File: config.mk
export PLATFORM = ihp-sg13g2
export DESIGN_NAME = br_lite_ni_flat
export DESIGN_NICKNAME = d
export VERILOG_FILES = /design/src/rtl/br_lite_ni_if.sv /design/src/rtl/br_lite_ni.sv /design/src/flat_wrapper.sv
export SDC_FILE = /design/constraint.sdc
export NUM_CORES = 1
export LEC_CHECK = 0
export BUFFER_PORTS_ARGS = -buffer_cell sg13g2_buf_2
export CORE_UTILIZATION = 45
export DETAILED_ROUTE_END_ITERATION = 16
export GPL_TIMING_DRIVEN = 0
export PLACE_DENSITY_LB_ADDON = 0.08
export REMOVE_ABC_BUFFERS = 1
export SLEW_MARGIN = 20
export SYNTH_ARGS = -nofsm -noshare
export SYNTH_HDL_FRONTEND = slang
export SYNTH_SLANG_ARGS = --single-unit
export TNS_END_PERCENT = 20
File: constraint.sdc
create_clock -name clk_i -period 1.7 [get_ports clk_i]
set_input_delay 0.34 -clock clk_i [delete_from_list [all_inputs] [get_ports clk_i]]
set_output_delay 0.34 -clock clk_i [all_outputs]
set_load 0.02 [all_outputs]
File: src/rtl/br_lite_ni_if.sv
// Four-phase flit link between the network interface and the router local port.
// The master drives flit/req and waits for ack; the slave answers with ack.
interface br_lite_ni_if #(
  parameter int unsigned FlitW = 73
) ();
  logic [FlitW-1:0] flit;
  logic             req;
  logic             ack;

  modport master (output flit, output req, input ack);
  modport slave  (input flit, input req, output ack);
endinterface

File: src/rtl/br_lite_ni.sv
// Lite network interface: turns PE send requests into four-phase injections toward the router,
// and buffers delivered flits in a first-word-fall-through receive FIFO.
module br_lite_ni #(
  parameter logic [15:0] ADDRESS  = 16'h0000,
  parameter int unsigned RX_DEPTH = 4
) (
  input  logic        clk_i,
  input  logic        rst_ni,
  input  logic        tx_valid_i,
  output logic        tx_ready_o,
  input  logic        tx_tgt_i,
  input  logic [15:0] tx_target_i,
  input  logic [31:0] tx_payload_i,
  output logic [7:0]  tx_id_o,
  output logic        rx_valid_o,
  input  logic        rx_ready_i,
  output logic [72:0] rx_flit_o,
  input  logic        local_busy_i,
  br_lite_ni_if.master inj,
  br_lite_ni_if.slave  dlv
);

  typedef struct packed {
    logic [15:0] source;
    logic [15:0] target;
    logic        service;
    logic [7:0]  id;
    logic [31:0] payload;
  } br_data_t;

  localparam logic BR_SVC_ALL = 1'b0;
  localparam logic BR_SVC_TGT = 1'b1;

  localparam logic [1:0] TX_IDLE      = 2'd0;
  localparam logic [1:0] TX_WAIT_FREE = 2'd1;
  localparam logic [1:0] TX_REQ       = 2'd2;
  localparam logic [1:0] TX_RELEASE   = 2'd3;

  localparam logic RX_IDLE = 1'b0;
  localparam logic RX_ACK  = 1'b1;

  localparam int unsigned AW = $clog2(RX_DEPTH);
  localparam logic [AW:0] PtrOne = 1;

  // ---------------- transmit ----------------
  logic [1:0] tx_state_q;
  br_data_t   tx_flit_q;
  logic [7:0] id_cnt_q;
  logic [7:0] tx_id_q;
  logic       tx_accept;

  assign tx_ready_o = (tx_state_q == TX_IDLE);
  assign tx_accept  = tx_valid_i && tx_ready_o;
  assign inj.req    = (tx_state_q == TX_REQ);
  assign inj.flit   = tx_flit_q;
  assign tx_id_o    = tx_id_q;

  always_ff @(posedge clk_i) begin
    if (!rst_ni) begin
      tx_state_q <= TX_IDLE;
      tx_flit_q  <= '0;
      id_cnt_q   <= '0;
      tx_id_q    <= '0;
    end else begin
      case (tx_state_q)
        TX_IDLE: begin
          if (tx_accept) begin
            tx_flit_q.source  <= ADDRESS;
            tx_flit_q.target  <= tx_tgt_i ? tx_target_i : 16'h0000;
            tx_flit_q.service <= tx_tgt_i ? BR_SVC_TGT : BR_SVC_ALL;
            tx_flit_q.id      <= id_cnt_q;
            tx_flit_q.payload <= tx_payload_i;
            tx_id_q           <= id_cnt_q;
            id_cnt_q          <= id_cnt_q + 8'd1;
            tx_state_q        <= TX_WAIT_FREE;
          end
        end
        // Wait for the router port to be free and the previous ack to have dropped.
        TX_WAIT_FREE: if (!local_busy_i && !inj.ack) tx_state_q <= TX_REQ;
        TX_REQ:       if (inj.ack) tx_state_q <= TX_RELEASE;
        TX_RELEASE:   if (!inj.ack) tx_state_q <= TX_IDLE;
        default:      tx_state_q <= TX_IDLE;
      endcase
    end
  end

  // ---------------- receive ----------------
  logic        rx_state_q;
  logic [AW:0] wptr_q;
  logic [AW:0] rptr_q;
  br_data_t    mem_q [RX_DEPTH];
  logic        fifo_full;
  logic        fifo_empty;
  logic        push;
  logic        pop;

  assign fifo_empty = (wptr_q == rptr_q);
  assign fifo_full  = (wptr_q[AW] != rptr_q[AW]) && (wptr_q[AW-1:0] == rptr_q[AW-1:0]);
  assign pop        = !fifo_empty && rx_ready_i;
  // A full FIFO still takes a flit when a pop frees the slot in the same cycle.
  assign push       = (rx_state_q == RX_IDLE) && dlv.req && (!fifo_full || pop);

  assign rx_valid_o = !fifo_empty;
  assign rx_flit_o  = mem_q[rptr_q[AW-1:0]];
  assign dlv.ack    = (rx_state_q == RX_ACK);

  always_ff @(posedge clk_i) begin
    if (!rst_ni) begin
      rx_state_q <= RX_IDLE;
      wptr_q     <= '0;
      rptr_q     <= '0;
    end else begin
      if (push) wptr_q <= wptr_q + PtrOne;
      if (pop)  rptr_q <= rptr_q + PtrOne;
      case (rx_state_q)
        RX_IDLE: if (push) rx_state_q <= RX_ACK;
        RX_ACK:  if (!dlv.req) rx_state_q <= RX_IDLE;
        default: rx_state_q <= RX_IDLE;
      endcase
    end
  end

  always_ff @(posedge clk_i) begin
    if (push) mem_q[wptr_q[AW-1:0]] <= dlv.flit;
  end

endmodule

File: src/flat_wrapper.sv
// flat-port wrapper written by rule: the top's interface ports become plain ports
module br_lite_ni_flat 
#(
  parameter logic [15:0] ADDRESS  = 16'h0000,
  parameter int unsigned RX_DEPTH = 4
)
  (clk_i, rst_ni, tx_valid_i, tx_ready_o, tx_tgt_i, tx_target_i, tx_payload_i, tx_id_o, rx_valid_o, rx_ready_i, rx_flit_o, local_busy_i, inj_flit, inj_req, inj_ack, dlv_flit, dlv_req, dlv_ack);
  br_lite_ni_if inj_i ();
  br_lite_ni_if dlv_i ();
  input  logic clk_i;
  input  logic rst_ni;
  input  logic tx_valid_i;
  output logic tx_ready_o;
  input  logic tx_tgt_i;
  input  logic [15:0] tx_target_i;
  input  logic [31:0] tx_payload_i;
  output logic [7:0] tx_id_o;
  output logic rx_valid_o;
  input  logic rx_ready_i;
  output logic [72:0] rx_flit_o;
  input  logic local_busy_i;
  output wire logic [$bits(inj_i.flit)-1:0] inj_flit;
  output wire logic [$bits(inj_i.req)-1:0] inj_req;
  input wire logic [$bits(inj_i.ack)-1:0] inj_ack;
  input wire logic [$bits(dlv_i.flit)-1:0] dlv_flit;
  input wire logic [$bits(dlv_i.req)-1:0] dlv_req;
  output wire logic [$bits(dlv_i.ack)-1:0] dlv_ack;
  assign inj_flit = inj_i.flit;
  assign inj_req = inj_i.req;
  assign inj_i.ack = inj_ack;
  assign dlv_i.flit = dlv_flit;
  assign dlv_i.req = dlv_req;
  assign dlv_ack = dlv_i.ack;
  br_lite_ni #(.ADDRESS(ADDRESS), .RX_DEPTH(RX_DEPTH)) u_core (.clk_i(clk_i), .rst_ni(rst_ni), .tx_valid_i(tx_valid_i), .tx_ready_o(tx_ready_o), .tx_tgt_i(tx_tgt_i), .tx_target_i(tx_target_i), .tx_payload_i(tx_payload_i), .tx_id_o(tx_id_o), .rx_valid_o(rx_valid_o), .rx_ready_i(rx_ready_i), .rx_flit_o(rx_flit_o), .local_busy_i(local_busy_i), .inj(inj_i), .dlv(dlv_i));
endmodule
File: ihp-sg13g2_excerpts/config.mk
# From ihp-sg13g2/config.mk (excerpt)
# The design's config.mk overrides what is set with ?=.
export DONT_USE_CELLS += \
sg13g2_lgcp_1 \
sg13g2_sighold \
sg13g2_slgcp_1 \
sg13g2_dfrbp_2
export IO_PLACER_V ?= Metal2
export IO_PLACER_H ?= Metal3
export MIN_ROUTING_LAYER    ?= Metal2
export MAX_ROUTING_LAYER    ?= Metal5
File: ihp-sg13g2_excerpts/tech.lef
# From ihp-sg13g2/lef/sg13g2_tech.lef (excerpt)
LAYER Metal2
  TYPE ROUTING ;
  DIRECTION VERTICAL ;
  PITCH 0.48 ;
  WIDTH 0.20 ;
END Metal2
LAYER Metal3
  TYPE ROUTING ;
  DIRECTION HORIZONTAL ;
  PITCH 0.42 ;
  WIDTH 0.20 ;
END Metal3
LAYER Metal4
  TYPE ROUTING ;
  DIRECTION VERTICAL ;
  PITCH 0.48 ;
  WIDTH 0.20 ;
END Metal4
LAYER Metal5
  TYPE ROUTING ;
  DIRECTION HORIZONTAL ;
  PITCH 0.42 ;
  WIDTH 0.20 ;
END Metal5
# From ihp-sg13g2/lef/sg13g2_stdcell.lef (excerpt)
SITE CoreSite
  CLASS CORE ;
  SIZE 0.48 BY 3.78 ;
END CoreSite
File: ihp-sg13g2_excerpts/setRC.tcl
# From ihp-sg13g2/setRC.tcl (excerpt)
# kohm/um and pF/um, for estimates until the routed wires are extracted.
set_layer_rc -layer Metal2 -resistance 2.53519E-03 -capacitance 1.69121E-04
set_layer_rc -layer Metal3 -resistance 1.54329E-03 -capacitance 1.82832E-04
set_layer_rc -layer Metal4 -resistance 6.31424E-04 -capacitance 1.66454E-04
set_layer_rc -layer Metal5 -resistance 6.84051E-04 -capacitance 8.57431E-05
set_wire_rc -signal -resistance 2.07259E-03 -capacitance 1.73072E-04
set_wire_rc -clock -resistance 2.48603E-03 -capacitance 1.44812E-04
File: ihp-sg13g2_excerpts/cells.lib
/* An excerpt, not the whole library; the values are those that the flow read. Cells: for some kinds
   of gate, the type with the most total area after synthesis of run 1. It also covers part of the
   worst setup path after layout of run 1. Delay tables are given for some arcs of that path, cut to
   the rows and columns near its slews and loads. Of an arc's conditions, only those that set its
   delay on the path are kept. Further tables are examples, with their first few index points only.
   Other cells, attributes and tables are omitted. */
/* ihp-sg13g2/lib/sg13g2_stdcell_typ_1p20V_25C.lib */
library (sg13g2_stdcell_typ_1p20V_25C) {
  delay_model : table_lookup;
  capacitive_load_unit (1,pf);
  leakage_power_unit : "1pW";
  time_unit : "1ns";
  voltage_unit : "1V";
  nom_temperature : 25;
  nom_voltage : 1.2;
  operating_conditions (sg13g2_stdcell_typ_1p20V_25C) {
    process : 1;
    temperature : 25;
    voltage : 1.2;
  }
  power_lut_template (POWER_7x7ds1) {
    variable_1 : input_transition_time;
    variable_2 : total_output_net_capacitance;
  }
  lu_table_template (TIMING_DELAY_7x7ds1) {
    variable_1 : input_net_transition;
    variable_2 : total_output_net_capacitance;
  }
  power_lut_template (passive_POWER_7x1ds1) {
    variable_1 : input_transition_time;
  }
  cell (sg13g2_buf_16) {
    area : 45.36;
    cell_leakage_power : 1385.39;
    pin (X) {
      direction : "output";
      function : "A";
    }
    pin (A) {
      direction : "input";
      capacitance : 0.0170499;
    }
  }
  cell (sg13g2_buf_2) {
    area : 9.072;
    pin (X) {
      direction : "output";
      function : "A";
      timing () {
        related_pin : "A";
        timing_sense : positive_unate;
        timing_type : combinational;
        cell_fall (TIMING_DELAY_7x7ds1) {
          index_1 ("0.0186, 0.0966");
          index_2 ("0.001, 0.0468");
          values ( \
            "0.0610477, 0.122568", \
            "0.0973287, 0.160149" \
          );
        }
      }
    }
    pin (A) {
      direction : "input";
      capacitance : 0.00261926;
    }
  }
  cell (sg13g2_buf_4) {
    area : 14.5152;
    pin (X) {
      direction : "output";
      function : "A";
      timing () {
        related_pin : "A";
        timing_sense : positive_unate;
        timing_type : combinational;
        cell_rise (TIMING_DELAY_7x7ds1) {
          index_1 ("0.0966, 0.174");
          index_2 ("0.001, 0.0936, 0.156");
          values ( \
            "0.112562, 0.189354, 0.233147", \
            "0.142069, 0.221334, 0.264958" \
          );
        }
      }
    }
    pin (A) {
      direction : "input";
      capacitance : 0.00370215;
    }
  }
  cell (sg13g2_dfrbpq_1) {
    area : 48.9888;
    cell_leakage_power : 510.516;
    pin (Q) {
      direction : "output";
      function : "IQ";
    }
    pin (CLK) {
      direction : "input";
      capacitance : 0.00276968;
      internal_power () {
        rise_power (passive_POWER_7x1ds1) {
          index_1 ("0.0186, 0.0966, 0.174");
          values ( \
            "0.0110468, 0.0106605, 0.0106869" \
          );
        }
      }
    }
    pin (D) {
      direction : "input";
      capacitance : 0.00141962;
    }
    pin (RESET_B) {
      direction : "input";
      capacitance : 0.00508666;
    }
    ff (IQ,IQN) {
      clear : "RESET_B'";
      clocked_on : "CLK";
      next_state : "D";
    }
  }
  cell (sg13g2_dfrbpq_2) {
    area : 50.8032;
    pin (Q) {
      direction : "output";
      function : "IQ";
      timing () {
        related_pin : "CLK";
        timing_sense : non_unate;
        timing_type : rising_edge;
        cell_rise (TIMING_DELAY_7x7ds1) {
          index_1 ("0.0186, 0.0966");
          index_2 ("0.0468, 0.078");
          values ( \
            "0.239245, 0.282804", \
            "0.276785, 0.320311" \
          );
        }
      }
    }
    pin (CLK) {
      direction : "input";
      capacitance : 0.00277906;
    }
    pin (D) {
      direction : "input";
      capacitance : 0.00142328;
    }
    pin (RESET_B) {
      direction : "input";
      capacitance : 0.00513072;
    }
    ff (IQ,IQN) {
      clear : "RESET_B'";
      clocked_on : "CLK";
      next_state : "D";
    }
  }
  cell (sg13g2_mux2_1) {
    area : 18.144;
    cell_leakage_power : 246.339;
    pin (X) {
      direction : "output";
      function : "(!S*A0)+(S*A1)";
      internal_power () {
        related_pin : "S";
        rise_power (POWER_7x7ds1) {
          index_1 ("0.0186, 0.0966");
          index_2 ("0.001, 0.0234, 0.039");
          values ( \
            "0.00907677, 0.00945737, 0.00948487", \
            "0.00898543, 0.00934673, 0.00940513" \
          );
        }
      }
    }
    pin (A0) {
      direction : "input";
      capacitance : 0.00278055;
    }
    pin (A1) {
      direction : "input";
      capacitance : 0.00288461;
    }
    pin (S) {
      direction : "input";
      capacitance : 0.00505031;
    }
  }
  cell (sg13g2_mux4_1) {
    area : 38.1024;
    pin (X) {
      direction : "output";
      function : "(A0*(!S0*!S1))+(A1*(S0*!S1))+(A2*(!S0*S1))+(A3*(S0*S1))";
      timing () {
        related_pin : "S0";
        timing_sense : negative_unate;
        timing_type : combinational;
        when : "(A2 * !A3 * S1)";
        cell_fall (TIMING_DELAY_7x7ds1) {
          index_1 ("0.0186, 0.0966, 0.174");
          index_2 ("0.001, 0.0234, 0.039");
          values ( \
            "0.194835, 0.275779, 0.316005", \
            "0.234428, 0.315231, 0.355565", \
            "0.259685, 0.3404, 0.380296" \
          );
        }
      }
    }
    pin (A0) {
      direction : "input";
      capacitance : 0.0027824;
    }
    pin (A1) {
      direction : "input";
      capacitance : 0.00275974;
    }
    pin (A2) {
      direction : "input";
      capacitance : 0.00278105;
    }
    pin (A3) {
      direction : "input";
      capacitance : 0.00284281;
    }
    pin (S0) {
      direction : "input";
      capacitance : 0.00824878;
    }
    pin (S1) {
      direction : "input";
      capacitance : 0.00501805;
    }
  }
  cell (sg13g2_nand2_1) {
    area : 7.2576;
    cell_leakage_power : 81.2456;
    pin (Y) {
      direction : "output";
      function : "!(A*B)";
    }
    pin (A) {
      direction : "input";
      capacitance : 0.00288593;
    }
    pin (B) {
      direction : "input";
      capacitance : 0.00297812;
    }
  }
}
### Yosys cells after proc, flatten, opt, wreduce, memory -nomap -nowiden

Memory sizes are Yosys's and may differ from the RTL's. A register that Yosys moved wholly into a read port is not among the register bits.
Cells that the tools add are included.

| word-level totals | value |
|---|---|
| word-level logic and storage cells | 51 |
| input bits | 129 |
| memories kept | 1 |
| register bits | 74 |
| RAM bits | 292 |

Memories:

| name | words | width | read ports | clocked after memory_dff | write ports | RTL line | source |
|---|---|---|---|---|---|---|---|
| u_core.mem_q | 4 | 73 | 1 | 1 | 1 | br_lite_ni.sv:91 | `br_data_t mem_q [RX_DEPTH];` |

| operators by class | value |
|---|---|
| bitwise operators | 1 |
| multiplexer cells | 13 |
| reduce and logical (&&, ||, !) cells | 14 |
| eq/ne operators | 10 |
| add/sub/neg operators | 3 |

Operator list:

| operator | number |
|---|---|
| two-way mux 16 bit | 1 |
| two-way mux 2 bit | 6 |
| adder 8 x 1 -> 8 bit (second input constant) | 1 |
| one-hot mux 2 bit (4 select lines) | 1 |
| adder 3 x 1 -> 3 bit (second input constant) | 2 |
| logical AND 1 bit | 6 |
| equality test 2 bit (second input constant) | 2 |
| zero test 1 bit | 4 |
| two-way mux 1 bit | 4 |
| inequality test 2 x 1 -> 1 bit (second input constant) | 2 |
| inequality test 2 bit (second input constant) | 2 |
| AND reduction 4 bit | 1 |
| equality test 3 bit | 1 |
| equality test 2 x 1 -> 1 bit (second input constant) | 1 |
| equality test 2 bit | 1 |
| zero test 2 bit | 1 |
| one-hot mux 1 bit (2 select lines) | 1 |
| AND reduction 2 bit | 1 |
| logical OR 1 bit | 1 |
| inequality test 1 bit | 1 |
| NOT 1 bit | 1 |

### Depth between registers and ports, before layout

Gate-level depths: netlist of run 1.

| logic depth | value |
|---|---|
| depth in word-level cells | 7 |
| depth in mapped cells | 9 |

### Worst setup path before layout of run 1

Ideal clock, no wire load.

| timing path | value |
|---|---|
| path kind | flip-flop to output port |
| start | reg (tool-made name) |
| end | out rx_flit_o[10] |
| arrival time | 0.943 ns |
| data required time | 1.360 ns |
| cell stages (with the launch flop) | 4 |
| slack | 0.417 ns |
| cell sequence | dfrbpq_1 buf_1 buf_2 mux4_1 |

RTL lines:

| item | RTL line | source |
|---|---|---|
| to (decl) | flat_wrapper.sv:20 | `output logic [72:0] rx_flit_o;` |

### Use of the excerpt's cells after synthesis of run 1

Instances and area:

| cell | number | total area (µm²) |
|---|---|---|
| dfrbpq_1 | 368 | 18027.9 |
| mux2_1 | 294 | 5334.3 |
| mux4_1 | 73 | 2781.5 |
| buf_16 | 21 | 952.6 |
| nand2_1 | 104 | 754.8 |
| buf_2 | 18 | 163.3 |
| types not in the excerpt (25) | 211 | 2148.2 |
| total | 1089 | 30162.6 |

### Slew, load and delay along the final worst setup path of run 1

Loads are pin plus wire capacitance. Wire resistance can move a delay away from a plain table lookup.

| start of the path | value |
|---|---|
| path kind | flip-flop to output port |
| launch clock arrival | 0.3274 ns |

Arcs:

| cell | arc | transitions | wire delay to the input (ns) | slew at the input (ns) | load capacitance (pF) | arc delay (ns) |
|---|---|---|---|---|---|---|
| dfrbpq_2 | CLK->Q | rise->rise | 0.0000 | 0.0261 | 0.0485 | 0.2442 |
| buf_4 | A->X | rise->rise | 0.0008 | 0.1052 | 0.1153 | 0.2066 |
| buf_8 | A->X | rise->rise | 0.0004 | 0.1261 | 0.1128 | 0.1471 |
| mux4_1 | S0->X | rise->fall | 0.0015 | 0.0700 | 0.0098 | 0.2525 |
| buf_2 | A->X | fall->fall | 0.0002 | 0.0576 | 0.0246 | 0.1110 |

| at the end point | value |
|---|---|
| arrival time | 1.2921 ns |
| data required time | 1.3600 ns |
| slack | 0.0679 ns |

==> impl_metrics.tcl, run 1 <==
set metrics [dict create \
    status "finished clean" \
    synth_top_flop_cell "dfrbpq_1" \
    clkSlewWorstSetupHoldPaths_ps 30 \
    firstDrtPassIters 4 \
    final.setup.tns_ps 0 \
    muxShareOfSynthArea_pct 26.9 \
    syn_area_per_cell_um2 27.7 \
    clock_skew_ps 12.1 \
    tritoncts "done" \
    insertion_delay_ps 330 \
    drv_fanout 0 \
    drive_above_1_share_pct 22.5 \
    ys_top_cells_by_count "dfrbpq_1, mux2_1, nand2_1" \
    start_util_pct 45.4 \
    dp_cells 1742 \
    synth_xor_area_share_pct 0.577 \
    powerDensity_nw_per_um2 661 \
    fin_cells 1802 \
    pre_cts_slack_ps -763 \
    hold_violations 0 \
    fillCellCount 3327 \
    path_max_fanout 8 \
    yosysSeqAreaShare_pct 59.8 \
    leakagePower_uw 2.09 \
    nWellTaps 0 \
    drc 0 \
    syn2layout_area_growth_pct 24.0 \
    hold_class "in2reg" \
    synth.most_common_cell "dfrbpq_1" \
    core_um2 66400 \
    synth-seq-cells 368 \
    worstSetupPathType "reg2out" \
    synthTopCellsByArea "dfrbpq_1, mux2_1, mux4_1" \
    synthSimpleGateAreaFrac_pct 4.33 \
    detail-route-antenna-nets 0 \
    cts-root-buf "buf_8" \
    grt_max_degree 9 \
    critPathMaxStageDelay_ps 250 \
    dpl.hpwl_um 43900 \
    synth_compound_area_share_pct 2.14 \
    worst_slack_ps 67.9 \
    tightest_slew_ps 281 \
    worst_path_max_delay_cell "mux4_1" \
    cts_buffer_depth 3 \
    startpoint_type "flip-flop" \
    antenna_cells 0 \
    vias 9780 \
    slew_violations 0 \
    relSlewSlack_pct 88.8 \
    finalSetupViolations 0 \
    cts_sinks 368 \
    vias_per_cell 5.43 \
    ctsHoldBuffers 0 \
    cp-end-kind "output port" \
    period_share_pct 96.0 \
    grt_setup_unrepaired "true" \
    required_ps 1360 \
    drtIter0Drc 324 \
    htreeDepth 3 \
    fmax_mhz 613 \
    syn_area_um2 30200 \
    portBuffers 270 \
    period_needed_ps 1630 \
    gr-total-overflow 0 \
    die_w_um 294 \
    finalNetCount 1931 \
    yosysTopAreaCellShare_pct 59.8 \
    antenna_found_initial 0 \
    synth_top_cell_by_area "dfrbpq_1" \
    die-area_um2 86400 \
    die_h_um 294 \
    syn_inst 1089 \
    path_cells "buf_4, buf_8, mux4_1, buf_2" \
    fin_util_pct 56.3 \
    rows 68 \
    grt_pass1_vias 11200 \
    ir_drop_mv 15.8 \
    synth_comb_area_leader "multiplexers" \
    cp.arrival_ps 1290 \
    routed_wl_um 57900 \
    cts_buffers 55 \
    ys_warn_count 1 \
    grt_usage_pct 8.70 \
    ios 287 \
    routedWlPerCell_um 32.1 \
    grt_pass1_wl_um 85400 \
    synth.distinct_cells 31 \
    place_congestion 0.584 \
    max_cap_violations 0 \
]
-- cells in the final DEF (no fill, tap or decap), types with 3 or more instances in the layout --
| master | count |
|---|---|
| buf_1 | 37 |
| inv_1 | 7 |
| mux2_1 | 294 |
| a21oi_1 | 64 |
| tielo | 16 |
| nor2_1 | 12 |
| xor2_1 | 5 |
| tiehi | 368 |
| o21ai_1 | 7 |
| nand3_1 | 19 |
| buf_2 | 289 |
| mux4_1 | 73 |
| or3_1 | 3 |
| dfrbpq_2 | 4 |
| buf_8 | 30 |
| buf_16 | 51 |
| xnor2_1 | 7 |
| and2_1 | 3 |
| nand2_1 | 104 |
| dfrbpq_1 | 364 |
| buf_4 | 26 |
| nand4_1 | 4 |
-- flip-flops by register name, indices dropped and copies added, names as in the netlist, named ones only --
name and cells:
u_core.rptr_q 3, u_core.tx_state_q 2, u_core.id_cnt_q 8, u_core.dlv.ack 1, u_core.inj.flit 57, u_core.wptr_q 3, u_core.mem_q 292
-- power breakdown --
group	internal, uW	switching (uW)	total, uW
Sequential	14000	565	14500
Clock	4470	2500	6970
Combinational	1850	1360	3210
Total	20300	4420	24700
-- cell families after synthesis --
family                    count (synthesis)
DFF                                     368
buffers and inverters                   110
muxes                                   367
xor gates and xnor gates                 12
and+or+nand+nor                         159
other                                     2
AOI/OAI and AO/OA                        71
-- metrics by stage --
stage	power (uW)	instance area, um^2	hold slack, ps
floorplan	16900	31100	283
global placement	18200	33600	281
detailed placement	17800	34300	287
CTS	24800	37200	141
global route	25500	37400	136
finish	24700	37400	173
-- what timing repair did --
item / 4_1_cts / 5_1_grt
gates cloned: 0 / 0
pin swaps: 1 / 1
setup buffers: 3 / 1
gates resized for setup: 124 / 24
setup endpoints to repair: 348 / 188
-- critical path, delay by kind of cell (launching register included) --
family | cells | cell delay [ps]
flops | 1 | 240
buf+inv | 3 | 470
mux | 1 | 250
-- layer usage --
layer,vias to the layer above,track usage (%),wire length [um]
Metal2,4427,19.4,28900
Metal1,5324,-,-
Metal5,-,0,0
Metal4,0,0,175
Metal3,29,15.7,28800
-- layout make-up --
type	instances	area [um^2]	area share [%]
flip-flops and latches	368	18000	48.2
multi-input cells	609	10200	27.4
repair buffers	376	3900	10.4
tie cells	384	2790	7.45
clock buffers	57	2390	6.39
inverters	8	45.4	0.121
-- path summary, 6_finish.rpt --
check	start	to	slack, ps	depth (start not counted)
max	flip-flop	rx_flit_o[71]	70	4
min reg2reg	u_core.inj.flit[53]	u_core.inj.flit[53]	290	2
max reg2reg	u_core.rptr_q[0]	u_core.mem_q[3][24]	130	7
min	dlv_req	u_core.dlv.ack	170	3
Note: power is estimated with default switching activity, not from simulation.
==> inputs of run 2 (changes only) <==
- ABC_AREA: unset -> 1
- CTS_CLUSTER_SIZE: unset -> 7
- GPL_ROUTABILITY_DRIVEN: unset -> 0
==> run 2 against run 1 <==
  * Non-clock buffer count rose by 149
  * Area after synthesis rose by 7.1%
  * Cell count rose by 53%
  * Flip-flop and latch count did not move
  * Sequential share of layout area fell by 5.6 points
  * Register-to-register slack got worse by 70 ps
  * Clock-buffer cell count rose by 9
  * Utilization rose by 3.5 points
  * First-iteration DRC count rose by 150%
  * Total power rose by 9.8%
  * Global-route usage rose by 1.8 points
  * Combinational power rose by 33%
==> impl_metrics.tcl, run 2 <==
set metrics [dict create \
    synth_top_flop_cell "dfrbpq_1" \
    ys_top_cells_by_count "nand2_1, dfrbpq_1, a21oi_1" \
    cp-end-kind "output port" \
    final_common_cell "tiehi" \
    leakagePower_uw 2.07 \
    critPathMaxStageDelay_ps 200 \
    crit_top_cell "buf_16" \
    cp.depth 9 \
    routedWlPerCell_um 27.5 \
    rows 70 \
    die_h_um 303 \
    cts_sinks 368 \
    cts_buffer_depth 3 \
    drv_fanout 0 \
    routed_wl_um 75900 \
    grt_max_degree 9 \
    worst_path_max_delay_cell "dfrbpq_2" \
    drive_above_1_share_pct 25.9 \
    fmax_mhz 597 \
    relSlewSlack_pct 88.6 \
    grt_pass1_wl_um 113000 \
    ctsHoldBuffers 0 \
    max_cap_violations 0 \
    finalNetCount 2886 \
    yosysSeqAreaShare_pct 55.8 \
    use_metal3_pct 16.1 \
    fin_hold_ws_ps 175 \
    synth.most_common_cell "nand2_1" \
    cts_buffers 62 \
    synth.distinct_cells 26 \
    powerDensity_nw_per_um2 641 \
    insertion_delay_ps 350 \
    worstSetupPathType "reg2out" \
    period_share_pct 98.5 \
    synth-seq-cells 368 \
    drtIter0Drc 804 \
    startpoint_type "flip-flop" \
    gr-total-overflow 0 \
    drc 0 \
    muxShareOfSynthArea_pct 0 \
    synthTopCellsByArea "dfrbpq_1, nand2_1, a21oi_1" \
    cts-root-buf "buf_8" \
    grt_pass1_vias 15400 \
    synth_comb_area_leader "simple AND/OR/NAND/NOR gates" \
    p_total_uw 27100 \
    vias_per_cell 5.50 \
    syn_area_um2 32300 \
    firstDrtPassIters 4 \
    gr-usage-metal4_pct 0.189 \
    syn_inst 1961 \
    hold_violations 0 \
    path_cells "buf_8, buf_16, inv_16, buf_16, buf_16, buf_16, nand2_2, a22oi_1, buf_2" \
    htreeDepth 3 \
    syn_area_per_cell_um2 16.5 \
    dpl.hpwl_um 57600 \
    ios 287 \
    critical_path.top_delay_family "buffers and inverters" \
    yosysTopAreaCellShare_pct 55.8 \
    status "finished clean" \
    clkSlewWorstSetupHoldPaths_ps 20 \
    core_um2 70700 \
    multi_input_area_um2 11500 \
    hold_depth 3 \
    antenna_found_initial 0 \
    synth_top_cell_by_area "dfrbpq_1" \
    hold_class "in2reg" \
    tightest_slew_ps 285 \
    reg2reg_depth 13 \
    final_cell_mix "tiehi, dfrbpq_1, nand2_1, buf_2, a21oi_1" \
    largest_register_ffs 292 \
    grt_setup_unrepaired "true" \
    worst-path-buf-inv 7 \
    nWellTaps 0 \
    slew_violations 0 \
    synth_xor_area_share_pct 0.270 \
    syn2layout_area_growth_pct 31.1 \
    path_max_fanout 8 \
    die-area_um2 91800 \
    ys_warn_count 1 \
    detail-route-antenna-nets 0 \
    synth_compound_area_share_pct 13.7 \
    finalSetupViolations 0 \
    tritoncts "done" \
    antenna_cells 0 \
    start_util_pct 45.7 \
    vias 15200 \
    portBuffers 270 \
    required_ps 1360 \
    clock_skew_ps 13.1 \
    period_needed_ps 1670 \
    busiest_layer "Metal2" \
    fillCellCount 3762 \
    metal2_usage_pct 27.0 \
    grt_usage_pct 10.5 \
    die_w_um 303 \
    synthSimpleGateAreaFrac_pct 21.2 \
    seq_area_um2 18000 \
    cp.arrival_ps 1330 \
    ir_drop_mv 17.7 \
]
## run 2: area by class of cell
type / count / share of cell area (%)
inverter: 126 / 1.77
clock buffer: 66 / 6.56
tie: 384 / 6.58
sequential: 368 / 42.6
multi-input combinational: 1290 / 27.1
timing repair buffer: 525 / 15.4
## run 2: per-layer routing
layer / share of wire [%] / wire, um
Metal2: 56 / 42400
Metal3: 42 / 31700
Metal4: 2.2 / 1700
Metal5: 0.0092 / 7
## run 2: kinds of logic (layout without fill, tap and decap cells)
family          after synthesis  in the layout
simple gates                815            815
compound gates              469            469
flops                       368            368
buf+inv                     301            717
xor+xnor                      6              6
other cells                   2            384
## run 2: power by group
group | internal, uW | switching (uW)
registers | 14300 | 743
clock network | 5180 | 2660
logic | 1900 | 2380
## run 2: timing repair
| action | in CTS | in global routing |
|---|---|---|
| gates resized for setup | 309 | 118 |
| setup endpoints to repair | 379 | 307 |
| pin swaps | 22 | 26 |
| setup buffers | 11 | 16 |
| endpoints found under the hold margin | 0 | 0 |
## run 2: path summary, 6_finish.rpt
path                      start            endpoint  slack (ps)
max                   flip-flop       rx_flit_o[55]          30
min reg2reg  u_core.inj.flit[6]  u_core.inj.flit[6]         280
max reg2reg    u_core.wptr_q[1]  u_core.mem_q[3][9]          60
min                     dlv_req      u_core.dlv.ack         170
## run 2: per-stage QoR
step / utilization [%] / cell area (um^2) / setup WS (ps) / cells / TNS (ps)
after floorplan: - / 32800 / -2940 / 2168 / -813490
after global placement: 49.9 / 35300 / -7050 / 2438 / -2019840
after detailed placement: 52.3 / 37000 / -1440 / 2671 / -301100
after CTS: 58.4 / 41300 / -42.7 / 2743 / -538
after global routing: 59.8 / 42300 / -78.9 / 2759 / -4410
final: 59.8 / 42300 / 25.8 / 2759 / 0
## run 2: worst register-to-register path, stage delays in order (launching register included)
cell and delay [ps]:
dfrbpq_2 190, buf_8 70, buf_8 80, xor2_1 130
nor2_2 60, nand2_2 40, nand2_2 90, nor2_2 120
buf_4 160, buf_4 150, buf_1 140, buf_1 150
nor2_1 50, a21oi_1 80
==> inputs of run 3 (changes only) <==
- CELL_PAD_IN_SITES_DETAIL_PLACEMENT: unset -> 1
- CELL_PAD_IN_SITES_GLOBAL_PLACEMENT: unset -> 1
- CORE_ASPECT_RATIO: unset -> 0.5
- CORE_UTILIZATION: 45 -> 46
==> run 3 against run 2 <==
  * Clock skew shrank 1.9 ps
  * Critical endpoint is now rx_flit_o[25]
  * Maximum frequency grew 0.32%
  * Via count grew 1.2%
  * Combinational power is essentially flat
  * Register-to-register slack gained 30 ps
  * Die area shrank 0.70%
  * First-iteration DRC count shrank 11%
  * Worst setup slack gained 5.4 ps
  * Flip-flop and latch count is the same
  * Hold slack gained 54 ps
  * Non-clock buffer count grew 1
  * Sequential share of layout area grew 0.19 points
==> impl_metrics.tcl, run 3 (synthesis results as in run 2) <==
set metrics [dict create \
    gr-total-overflow 0 \
    final.setup.tns_ps 0 \
    cts_sinks 368 \
    seq_area_um2 18000 \
    relSlewSlack_pct 89.6 \
    grt_setup_unrepaired "true" \
    gr-usage-metal4_pct 0 \
    r2r_start "u_core.wptr_q[1]" \
    period_share_pct 98.2 \
    period_needed_ps 1670 \
    die-area_um2 91100 \
    tightest_slew_ps 260 \
    routedWlPerCell_um 29.2 \
    largest_register_ffs 292 \
    fillCellCount 4536 \
    leakagePower_uw 1.73 \
    max_cap_violations 0 \
    firstDrtPassIters 5 \
    final_cell_mix "tiehi, dfrbpq_1, nand2_1, buf_2, a21oi_1" \
    grt_usage_pct 11.2 \
    p_switching_uw 5940 \
    antenna_found_initial 0 \
    multi_input_area_um2 11500 \
    ios 287 \
    cp-end-kind "output port" \
    die_w_um 410 \
    routed_wl_um 80600 \
    rows 49 \
    busiest_layer "Metal2" \
    cts_buffers 62 \
    pwr-share-clk_pct 30.2 \
    holdPathEnd "u_core.dlv.ack" \
    start_util_pct 46.6 \
    cts_buffer_depth 3 \
    die_h_um 222 \
    drv_fanout 0 \
    critPathMaxStageDelay_ps 230 \
    dpl.hpwl_um 60300 \
    detail-route-antenna-nets 0 \
    vias_per_cell 5.56 \
    core_um2 69300 \
    rrSetupSlack_ps 90 \
    p_int_uw 21700 \
    use_metal3_pct 16.9 \
    final_common_cell "tiehi" \
    drive_above_1_share_pct 25.8 \
    hold_start "dlv_req" \
    seqPwrFrac_pct 54.4 \
    path_max_fanout 8 \
    cts-root-buf "buf_16" \
    nWellTaps 0 \
    status "finished clean" \
    switching_share_pct 21.5 \
    drtIter0Drc 716 \
    clock_skew_ps 11.2 \
    required_ps 1360 \
    portBuffers 270 \
    metal2_usage_pct 29.2 \
    startpoint_type "flip-flop" \
    slew_violations 0 \
    fin_hold_ws_ps 228 \
    reg2reg_to "u_core.mem_q[1][71]" \
    worstSetupPathType "reg2out" \
    htreeDepth 3 \
    powerDensity_nw_per_um2 656 \
    ctsHoldBuffers 0 \
    syn2layout_area_growth_pct 30.5 \
    ir_drop_mv 12.4 \
    fmax_mhz 599 \
    p_total_uw 27700 \
    reg2reg_depth 11 \
    finalSetupViolations 0 \
    worst_path_max_delay_cell "dfrbpq_2" \
    drc 0 \
    grt_pass1_wl_um 120000 \
    hold_violations 0 \
    insertion_delay_ps 290 \
    vias 15300 \
    tritoncts "done" \
    hold_class "in2reg" \
    grt_max_degree 9 \
    antenna_cells 0 \
    p_comb_share_pct 15.4 \
    finalNetCount 2887 \
    path_cells "buf_8, buf_16, buf_16, inv_16, buf_4, buf_8, nand2_1, a22oi_1, buf_2" \
    grt_pass1_vias 16500 \
    clkSlewWorstSetupHoldPaths_ps 20 \
    hold_depth 3 \
    cp.arrival_ps 1330 \
]
[run 3: final cells by class]
type	count	area share, %
Sequential cell	368	42.8
Multi-Input combinational cell	1290	27.2
Timing Repair Buffer	526	14.6
Clock buffer	66	7.05
Tie cell	384	6.61
Inverter	126	1.77
[run 3: power by group through the flow]
stage | Combinational, uW | Sequential [uW] | Clock, uW
final | 4260 | 15000 | 8350
after global routing | 4720 | 15200 | 8770
after CTS | 4170 | 15000 | 8440
after detailed placement | 3740 | 15100 | 0
after global placement | 3570 | 15200 | 0
after floorplan | 2230 | 15000 | 0
[run 3: timing repair]
item,4_1_cts,5_1_grt
pin swaps,17,31
setup buffers,16,9
gates cloned,0,0
gates resized for setup,297,92
setup endpoints to repair,386,294
[run 3: critical path, delay by kind of cell (launching register included)]
family          cells  cell delay, ps
simple gates        1              60
compound gates      1             120
flops               1             230
buf+inv             7             640
[run 3: how the worst max path moves through the flow]
stage,start,to,slack (ps),cells after the start
2_1_floorplan,u_core.wptr_q[1],u_core.mem_q[0][0],-2940,8
3_3_place_gp,u_core.wptr_q[1],u_core.mem_q[2][1],-7200,8
3_5_place_dp,u_core.wptr_q[1],u_core.mem_q[2][26],-1220,16
4_1_cts,flip-flop,rx_flit_o[25],-30,6
5_1_grt,u_core.wptr_q[1],rx_valid_o,-90,9
6_report,flip-flop,rx_flit_o[25],30,9
[run 3: per-layer routing]
metal   share of wire, %  wire, um
Metal2                58     46700
Metal3                40     32500
Metal4               1.7      1390
Metal5             0.095        77
[run 3: metrics by stage]
step	instances	util (%)	worst slack (ps)	cell area, um^2
global route	2760	60.8	-94.9	42100
finish	2760	60.8	31.2	42100
global placement	2438	50.9	-7200	35300
CTS	2754	60.1	-28.2	41700
detailed placement	2679	53.4	-1220	37000
floorplan	2168	-	-2940	32800
